### config.mk
export PLATFORM = ihp-sg13g2
export DESIGN_NAME = scam_evt_packer
export DESIGN_NICKNAME = d
export VERILOG_FILES = /design/src/rtl/scam_evt_packer.sv
export SDC_FILE = /design/constraint.sdc
export NUM_CORES = 2
export LEC_CHECK = 0
export BUFFER_PORTS_ARGS = -buffer_cell sg13g2_buf_2
export CAP_MARGIN = 30
export CORE_UTILIZATION = 40
export DETAILED_ROUTE_END_ITERATION = 16
export SLEW_MARGIN = 20
export SYNTH_ARGS = -nofsm -noshare
export SYNTH_HDL_FRONTEND = slang
export SYNTH_SLANG_ARGS = --single-unit
### constraint.sdc
create_clock -name CLK -period 4.3 [get_ports CLK]
set_input_delay 1.075 -clock CLK [delete_from_list [all_inputs] [get_ports CLK]]
set_output_delay 1.075 -clock CLK [all_outputs]
set_load 0.05 [all_outputs]
### src/rtl/scam_evt_packer.sv
// Event packer behind the SCA block controller: stores each event's data words, appends a
// count/overflow trailer and an XOR checksum trailer, and presents them on a FWFT read port.
module scam_evt_packer #(
    parameter int TMR = 0,
    parameter int AW  = 7
) (
    input  logic        CLK,
    input  logic        RST_B,
    input  logic        PUSH,
    input  logic [15:0] DIN,
    input  logic        LASTWORD,
    input  logic        RD_EN,
    output logic [15:0] DOUT,
    output logic        DOUT_VLD,
    output logic        DOUT_LAST,
    output logic        EVT_AVAIL,
    output logic [3:0]  NEVT,
    output logic        FULL,
    output logic        OVFL,
    output logic        PROTERR,
    output logic [7:0]  DROPCNT
);
    localparam int          DEPTH   = 1 << AW;
    localparam logic [AW:0] C_DEPTH = (AW+1)'(DEPTH);
    localparam logic [AW:0] C_LIM   = (AW+1)'(DEPTH - 3);
    localparam logic [AW:0] C_ONE   = (AW+1)'(1);

    typedef enum logic [2:0] {
        S_IDLE = 3'd0,
        S_DATA = 3'd1,
        S_TRL1 = 3'd2,
        S_TRL2 = 3'd3,
        S_SKIP = 3'd4
    } state_t;

    function automatic logic [2:0] maj3_s(input logic [2:0] a, input logic [2:0] b, input logic [2:0] c);
        return (a & b) | (a & c) | (b & c);
    endfunction

    function automatic logic [AW:0] maj3_w(input logic [AW:0] a, input logic [AW:0] b, input logic [AW:0] c);
        return (a & b) | (a & c) | (b & c);
    endfunction

    state_t      w_state;
    state_t      w_state_nxt;
    logic [AW:0] w_evt_cnt;
    logic [AW:0] w_evt_cnt_nxt;

    logic [16:0] r_mem [DEPTH];
    logic [AW:0] r_wr_ptr;
    logic [AW:0] r_rd_ptr;
    logic [AW:0] r_used;
    logic [11:0] r_cnt;
    logic [15:0] r_csum;
    logic        r_evt_ovf;
    logic [15:0] r_dout;
    logic        r_dout_vld;
    logic        r_dout_last;
    logic [3:0]  r_nevt;
    logic        r_evt_avail;
    logic        r_full;
    logic        r_ovfl;
    logic        r_proterr;
    logic [7:0]  r_dropcnt;

    logic [11:0] w_cnt_nxt;
    logic [15:0] w_csum_nxt;
    logic        w_evt_ovf_nxt;
    logic        w_wr_en;
    logic [16:0] w_wr_data;
    logic        w_set_ovfl;
    logic        w_set_proterr;
    logic        w_drop;
    logic        w_evt_done;
    logic        w_space;
    logic        w_pop;
    logic        w_pop_tag;
    logic [AW:0] w_rd_ptr_nxt;
    logic [AW:0] w_avail_nxt;
    logic [AW:0] w_used_nxt;

    generate
        if (TMR != 0) begin : g_tmr
            logic [2:0]  r_state_q [3];
            logic [AW:0] r_evt_q   [3];
            // Three copies of FSM state and event count, voted on every read
            always_ff @(posedge CLK or negedge RST_B) begin
                if (!RST_B) begin
                    for (int k = 0; k < 3; k++) begin
                        r_state_q[k] <= S_IDLE;
                        r_evt_q[k]   <= '0;
                    end
                end else begin
                    for (int k = 0; k < 3; k++) begin
                        r_state_q[k] <= w_state_nxt;
                        r_evt_q[k]   <= w_evt_cnt_nxt;
                    end
                end
            end
            assign w_state   = state_t'(maj3_s(r_state_q[0], r_state_q[1], r_state_q[2]));
            assign w_evt_cnt = maj3_w(r_evt_q[0], r_evt_q[1], r_evt_q[2]);
        end else begin : g_single
            state_t      r_state;
            logic [AW:0] r_evt;
            // Single-copy FSM state and event count
            always_ff @(posedge CLK or negedge RST_B) begin
                if (!RST_B) begin
                    r_state <= S_IDLE;
                    r_evt   <= '0;
                end else begin
                    r_state <= w_state_nxt;
                    r_evt   <= w_evt_cnt_nxt;
                end
            end
            assign w_state   = r_state;
            assign w_evt_cnt = r_evt;
        end
    endgenerate

    // Registered occupancy only: a same-cycle pop never buys room for a write
    assign w_space      = (r_used <= C_LIM);
    assign w_pop        = RD_EN & r_dout_vld;
    assign w_pop_tag    = w_pop & r_dout_last;
    assign w_rd_ptr_nxt = w_pop ? (r_rd_ptr + C_ONE) : r_rd_ptr;
    assign w_avail_nxt  = r_wr_ptr - w_rd_ptr_nxt;
    assign w_used_nxt   = r_used + (w_wr_en ? C_ONE : '0) - (w_pop ? C_ONE : '0);

    // Write FSM: next state, FIFO write request and per-event accumulators
    always_comb begin
        w_state_nxt   = w_state;
        w_cnt_nxt     = r_cnt;
        w_csum_nxt    = r_csum;
        w_evt_ovf_nxt = r_evt_ovf;
        w_wr_en       = 1'b0;
        w_wr_data     = 17'h0_0000;
        w_set_ovfl    = 1'b0;
        w_set_proterr = 1'b0;
        w_drop        = 1'b0;
        w_evt_done    = 1'b0;
        case (w_state)
            S_IDLE: begin
                if (PUSH && w_space) begin
                    w_wr_en       = 1'b1;
                    w_wr_data     = {1'b0, DIN};
                    w_cnt_nxt     = 12'd1;
                    w_csum_nxt    = DIN;
                    w_evt_ovf_nxt = 1'b0;
                    w_state_nxt   = LASTWORD ? S_TRL1 : S_DATA;
                end else if (PUSH) begin
                    w_drop      = 1'b1;
                    w_state_nxt = LASTWORD ? S_IDLE : S_SKIP;
                end else begin
                    w_state_nxt = S_IDLE;
                end
            end
            S_DATA: begin
                if (PUSH) begin
                    w_cnt_nxt  = (r_cnt == 12'hFFF) ? r_cnt : (r_cnt + 12'd1);
                    w_csum_nxt = r_csum ^ DIN;
                    if (w_space) begin
                        w_wr_en   = 1'b1;
                        w_wr_data = {1'b0, DIN};
                    end else begin
                        w_evt_ovf_nxt = 1'b1;
                        w_set_ovfl    = 1'b1;
                    end
                    w_state_nxt = LASTWORD ? S_TRL1 : S_DATA;
                end else begin
                    w_state_nxt = S_DATA;
                end
            end
            S_TRL1: begin
                w_wr_en       = 1'b1;
                w_wr_data     = {1'b0, 3'b111, r_evt_ovf, r_cnt};
                w_set_proterr = PUSH;
                w_state_nxt   = S_TRL2;
            end
            S_TRL2: begin
                w_wr_en       = 1'b1;
                w_wr_data     = {1'b1, r_csum};
                w_set_proterr = PUSH;
                w_evt_done    = 1'b1;
                w_state_nxt   = S_IDLE;
            end
            S_SKIP: begin
                if (PUSH && LASTWORD) begin
                    w_state_nxt = S_IDLE;
                end else begin
                    w_state_nxt = S_SKIP;
                end
            end
            default: begin
                w_state_nxt = S_IDLE;
            end
        endcase
    end

    // Complete-event count: trailer write and tag pop in one cycle cancel out
    always_comb begin
        w_evt_cnt_nxt = w_evt_cnt;
        if (w_evt_done && !w_pop_tag) begin
            w_evt_cnt_nxt = w_evt_cnt + C_ONE;
        end else if (!w_evt_done && w_pop_tag) begin
            w_evt_cnt_nxt = w_evt_cnt - C_ONE;
        end else begin
            w_evt_cnt_nxt = w_evt_cnt;
        end
    end

    // Storage array, left unreset so it can map onto RAM
    always_ff @(posedge CLK) begin
        if (w_wr_en) begin
            r_mem[r_wr_ptr[AW-1:0]] <= w_wr_data;
        end
    end

    // Pointers, accumulators, sticky status and the registered FWFT read port
    always_ff @(posedge CLK or negedge RST_B) begin
        if (!RST_B) begin
            r_wr_ptr    <= '0;
            r_rd_ptr    <= '0;
            r_used      <= '0;
            r_cnt       <= 12'h000;
            r_csum      <= 16'h0000;
            r_evt_ovf   <= 1'b0;
            r_dout      <= 16'h0000;
            r_dout_vld  <= 1'b0;
            r_dout_last <= 1'b0;
            r_nevt      <= 4'h0;
            r_evt_avail <= 1'b0;
            r_full      <= 1'b0;
            r_ovfl      <= 1'b0;
            r_proterr   <= 1'b0;
            r_dropcnt   <= 8'h00;
        end else begin
            r_wr_ptr  <= w_wr_en ? (r_wr_ptr + C_ONE) : r_wr_ptr;
            r_rd_ptr  <= w_rd_ptr_nxt;
            r_used    <= w_used_nxt;
            r_cnt     <= w_cnt_nxt;
            r_csum    <= w_csum_nxt;
            r_evt_ovf <= w_evt_ovf_nxt;
            // Registered write pointer: a word only shows one cycle after its write
            if (w_avail_nxt != '0) begin
                r_dout      <= r_mem[w_rd_ptr_nxt[AW-1:0]][15:0];
                r_dout_last <= r_mem[w_rd_ptr_nxt[AW-1:0]][16];
                r_dout_vld  <= 1'b1;
            end else begin
                r_dout      <= 16'h0000;
                r_dout_last <= 1'b0;
                r_dout_vld  <= 1'b0;
            end
            r_nevt      <= (32'(w_evt_cnt_nxt) > 32'd15) ? 4'hF : 4'(w_evt_cnt_nxt);
            r_evt_avail <= (w_evt_cnt_nxt != '0);
            r_full      <= (w_used_nxt == C_DEPTH);
            r_ovfl      <= r_ovfl | w_set_ovfl;
            r_proterr   <= r_proterr | w_set_proterr;
            r_dropcnt   <= (w_drop && (r_dropcnt != 8'hFF)) ? (r_dropcnt + 8'd1) : r_dropcnt;
        end
    end

    assign DOUT      = r_dout;
    assign DOUT_VLD  = r_dout_vld;
    assign DOUT_LAST = r_dout_last;
    assign EVT_AVAIL = r_evt_avail;
    assign NEVT      = r_nevt;
    assign FULL      = r_full;
    assign OVFL      = r_ovfl;
    assign PROTERR   = r_proterr;
    assign DROPCNT   = r_dropcnt;

endmodule

# Word-level counts from Yosys, hierarchy flattened
# Memories as Yosys holds them, arrays and structs flattened.
# Cells that the tools add are included.
totals:
  reg_bits: 98
  latch_bits: 0
  ramBits: 2176
  mem_bits_ro: 0
  inputBits: 21
  output_inout_bits: 34
  mem_count: 1
memory_table:
  columns: ["memory", "words", "word_bits", "rd", "rd_ports_with_merged_regs", "wr", "line_no", "rtl"]
  rows:
  - ["r_mem", 128, 17, 1, 0, 1, "49", "logic [16:0] r_mem [DEPTH];"]
classes:
  add_sub_neg: 9
  multipliers: 0
  div_mod_pow: 0
  order_cmp: 2
  eq_ne: 11
  shifts: 0
  n_mux: 45
  bitwise: 5
  n_reduce_logical: 15
ops:
  columns: ["cell", "count"]
  rows:
  - ["$mux 16", 6]
  - ["$pmux 17 s4", 1]
  - ["$mux 12", 3]
  - ["$add 8x1->8 const B", 4]
  - ["$pmux 16 s2", 1]
  - ["$mux 8", 3]
  - ["$pmux 12 s2", 1]
  - ["$mux 1", 20]
  - ["$reduce_bool 8->1", 2]
  - ["$xor 16x16->16", 1]
  - ["$add 12x1->12 const B", 1]
  - ["$eq 12x12->1 const B", 1]
  - ["$mux 3", 4]
  - ["$pmux 3 s4", 1]
  - ["$add 8x1->8", 1]
  - ["$eq 8x8->1 const B", 1]
  - ["$gt 8x4->1 const B", 1]
  - ["$le 8x7->1 const B", 1]
  - ["$ne 2x2->1 const B", 4]
  - ["$ne 8x8->1 const B", 1]
  - ["$reduce_and 4->1", 2]
  - ["$sub 8x1->8", 1]
  - ["$sub 8x1->8 const B", 1]
  - ["$sub 8x8->8", 1]
  - ["15 further kinds", 24]

# Depth between registers and ports, before layout
depth:
  ltp_word: 8
  depth_mapped: 16
  ltp_nobuf: 9

# Least setup slack after synthesis
# Ideal clock, no wire load.
synth_timing:
  path_kind: "input -> register"
  from: "input port RD_EN"
  to: "register r_dout[6] (netlist: DOUT[6])"
  setup_ns: 0.136
  arrival_ns: 2.474
  setup_slack_ns: 1.689
  path_stages: 14
  path_cell_list: "buf_8 and4_1 buf_8 buf_8 xnor2_1 buf_8 inv_8 buf_8 buf_8 mux4_1 a221oi_1 nor4_1 nor4_1 a221oi_1"
synth_between:
  elab_chain_cells: 5
synth_rtl:
  columns: ["element", "line_no", "rtl"]
  rows:
  - ["from (decl)", "12", "input logic RD_EN,"]
  - ["$and 1x1->1 *", "122", "assign w_pop = RD_EN & r_dout_vld;"]
  - ["$mux 8 *", "124", "assign w_rd_ptr_nxt = w_pop ? (r_rd_ptr + C_ONE) : r_rd_ptr;"]
  - ["$sub 8x8->8", "125", "assign w_avail_nxt = r_wr_ptr - w_rd_ptr_nxt;"]
  - ["$reduce_bool 8->1", "243", "if (w_avail_nxt != '0) begin"]
  - ["$mux 16 *", "243", null]
  - ["to (signal assigned)", "244", "r_dout <= r_mem[w_rd_ptr_nxt[AW-1:0]][15:0];"]
  - ["to (decl)", "56", "logic [15:0] r_dout;"]
# Mark *: on every way between the ends. The rest lies on a longest branch, timed or not.
# A chain may end at the register's enable or synchronous reset.

# Worst setup path after layout
layout_timing:
  from: "input port RD_EN"
  to: "register r_dout[0] (netlist: DOUT[0])"
# Same word-level chain as after synthesis.

==> impl_results.md <==
- Max_slew headroom: 43.8%
- Synth Area per Inst: 18.0 um^2
- Failing checks: fanout limit
- P_leak: 18,600 nW
- WL Metal4: 39.0 mm
- Status: finished with violations
- Yosys reg bits: between 2,000 and 2,500
- Max-fanout violation count: 1
- Post-CTS Setup Inserts: 0
- Post-Place Cells: 14,100
- Maximum capacitance violations: 0
- Gr ovfl total: 0
- Layout area overhead: 14.6%
- Die Wd: 752 um
- Fin. Hold Viols: 0
- Post-CTS Resized: 0
- Worst Hold Class: reg -> reg
- Worst Hold End: r_mem[61][10]
- Finished Layout Cells: 14,500
- Layout Nets: 14,500
- TritonCTS clock tree: built
- Post-route cell area: ~240,000 um^2
- Final setup viols: 0
- Initial antenna violation count: 10
- WL per Instance: around 36 um
- Row count: roughly 190
- Metal2 WL: around 240 mm
- Hold Crit Start: r_mem[61][10]
- Initial Utilization: 40.2%
- Type of the worst setup path: in -> reg
- Ports: 55
- Final Skew: 24.2 ps
- Crit share post-route: 95.2%
- Clock sink count: 2,274
- Total design power: 78.2 mW
- Vias in the first global route: a little under 90,000
- Clock tree root buffer cell: buf_16
- Cell taking the most area after synthesis: dfrbpq_1
- Post-route DRC: 0
- First-pass GRT wire length: 726 mm
- Crit path time final: 4090 ps
- DP Area: roughly 220,000 um^2
- DRT iter0 DRCs: 7,334
- Pwr dens: 332 nW/um^2
- Overall via count from detail_route: around 92,000
- Startpoint Class: primary input
- Hold WS: between 200 and 300 ps
- Cell variety after synth: 40
- Post-Synthesis Cells: approximately 11,000
- Core area: 512,000 um^2
- Filler cells: 29,600
- Netlist Area Pre-Place: 206,000 um^2
- Worst Path Arrival: about 4400 ps
- CTS Hold Bufs: 0
- Util after Layout: about 46%
- Worst Tran Pin Value: 1410 ps
- Metal3 wire len: 230 mm
- Pre-antenna DRT Iters: 5
- Port bufs: between 50 and 60
- Wirelength, routed: 514 mm
- Share of cells above drive strength 1: 5.08%
- Pins Over Slew Limit: 0
- Largest net degree at the start of global routing: 17
- Hold path cells: 2
- Die area: ~570,000 um^2
- Chip height: 752 um
- Worst skew pair latency: 500 ps
- Worst Path Max Fanout: 8
- R2r worst-path depth: 11
- Largest cells by area after synthesis: dfrbpq_1 (54%), nand2_1 (11%), o21ai_1 (11%)
- Share of the synthesized area in the top cell type: 54.1%
- RSZ-0062 raised after global routing: no
- Via density: 6.32
- Tap cells: 0
- Total GRT Usage: 11.3%
- YS warnings: 1
- CP endpoint kind: flop
- TritonCTS Buffers: 366
- Peak VDD IR: 0.0298 V
- Register-to-register setup slack: between 600 and 700 ps
- RR Endpoint: DOUT[0]
- R2R Path Start: r_rd_ptr[1]
- Final ANT Viol Nets: 0
- Required time of the critical path: 4620 ps
- FMAX: 244 MHz
- Placer Congestion: 0.558
- Part of the Yosys area used for sequential elements: a little over half
- DPL Wire Length: 402 mm
- H-tree depth: 6
- Clock Pin Slew Worst Setup and Hold Paths: 30 ps
- Max Buffers Root-to-Sink: 4
per-layer routing:
layer | GRT usage, % | part of all wire [%]
Metal2 | 25.6 | 46
Metal3 | 18.5 | 45
Metal4 | 1.09 | 7.6
Metal5 | 0.462 | 1.3
through the flow:
stage | setup slack (ps) | TNS, ps
final | 206 | 0
after global routing | 243 | 0
after CTS | 458 | 0
after detailed placement | -205 | -701
after global placement | -125 | -419
after floorplan | 1690 | 0
synth_stat cells (all sizes together):
library cell	count
a21o	33
a21oi	228
a221oi	110
a22oi	153
and2	80
and3	19
and4	20
buf	1291
dfrbpq	2274
inv	81
mux2	293
mux4	220
nand2	3014
nand2b	113
nand3	419
nand3b	6
nand4	102
nor2	203
nor2b	28
nor3	166
nor4	70
o21ai	2383
or2	19
or3	2
or4	6
tiehi	1
xnor2	33
xor2	34
worst max-delay path by stage:
stage          start       end  slack (ps)  cells past startpoint
2_1_floorplan  RD_EN   DOUT[6]        1690                     14
3_3_place_gp   RD_EN  DOUT[12]        -120                     13
3_5_place_dp   RD_EN  DOUT[12]        -210                     13
4_1_cts        RD_EN  DOUT[12]         460                     13
5_1_grt        RD_EN  DOUT[12]         240                     13
6_report       RD_EN   DOUT[0]         210                     12
critical path, cell delays in order:
cell     delay [ps]
buf_2           150
and4_1          300
xnor2_1         590
buf_2           320
buf_2           190
buf_1           230
buf_1           170
mux2_1          180
o21ai_1         100
nor3_1          130
nor4_1          780
nor4_1          180
cell families after synthesis:
group                     count (synthesis)  synth area share (%)
xor gates and xnor gates                 67                 0.473
other                                     1               0.00353
DFF                                    2274                  54.1
muxes                                   513                  6.66
and+or+nand+nor                        4267                  16.3
AOI/OAI and AO/OA                      2907                  13.3
buffers and inverters                  1372                  9.13
flip-flops by register name, indices dropped and copies added, names as in the netlist, 3 cells and up:
signal	cells
r_csum	16
g_single.r_state	3
r_mem	2176
DOUT	16
r_wr_ptr	8
r_cnt	12
r_rd_ptr	8
DROPCNT	8
r_used	8
g_single.r_evt	8
NEVT	4
power by group:
| group | switching, mW | total [mW] | internal (mW) |
|---|---|---|---|
| Clock | 6.84 | 20.4 | 13.6 |
| Sequential | 1.58 | 35.8 | 34.2 |
| Combinational | 14.3 | 21.9 | 7.62 |
| Total | 22.7 | 78.2 | 55.5 |
area by class of cell:
class                      instances  area (um^2)  share of cell area [%]
clock buffer                     402        18200                    7.73
antenna                            3         16.3                 0.00693
tie                             2176        15800                    6.70
inverter                          81          461                   0.195
timing repair buffer            1794        14300                    6.05
sequential                      2274       111000                    47.3
multi-input combinational       7754        75600                    32.1
cell usage in the layout, fill, tap and decap left out, types with 2 or more instances in the layout:
master | Yosys | routed
a21oi_2 | 2 | 2
buf_2 | 301 | 233
inv_2 | 4 | 4
tiehi | 1 | 2176
nor2_2 | 3 | 3
buf_16 | 4 | 403
mux2_1 | 293 | 293
nand3_1 | 419 | 419
buf_8 | 304 | 25
nor2b_1 | 28 | 28
a221oi_1 | 110 | 110
xnor2_1 | 33 | 33
inv_1 | 76 | 76
nor3_1 | 165 | 165
or3_1 | 2 | 2
o21ai_1 | 2383 | 2383
a22oi_1 | 153 | 153
nand3b_1 | 6 | 6
mux4_1 | 220 | 220
or2_1 | 19 | 19
dfrbpq_1 | 2274 | 2274
nor2_1 | 200 | 200
and3_1 | 19 | 19
or4_1 | 6 | 6
xor2_1 | 34 | 34
nand2_2 | 5 | 5
nand2_1 | 3009 | 3009
and4_1 | 20 | 20
nand2b_1 | 113 | 113
nand4_1 | 102 | 102
antennanp | 0 | 3
a21oi_1 | 226 | 226
a21o_1 | 32 | 32
buf_1 | 228 | 1485
and2_1 | 80 | 80
buf_4 | 454 | 50
nor4_2 | 7 | 7
nor4_1 | 63 | 63
No activity file was read; power rests on OpenSTA's default activity.
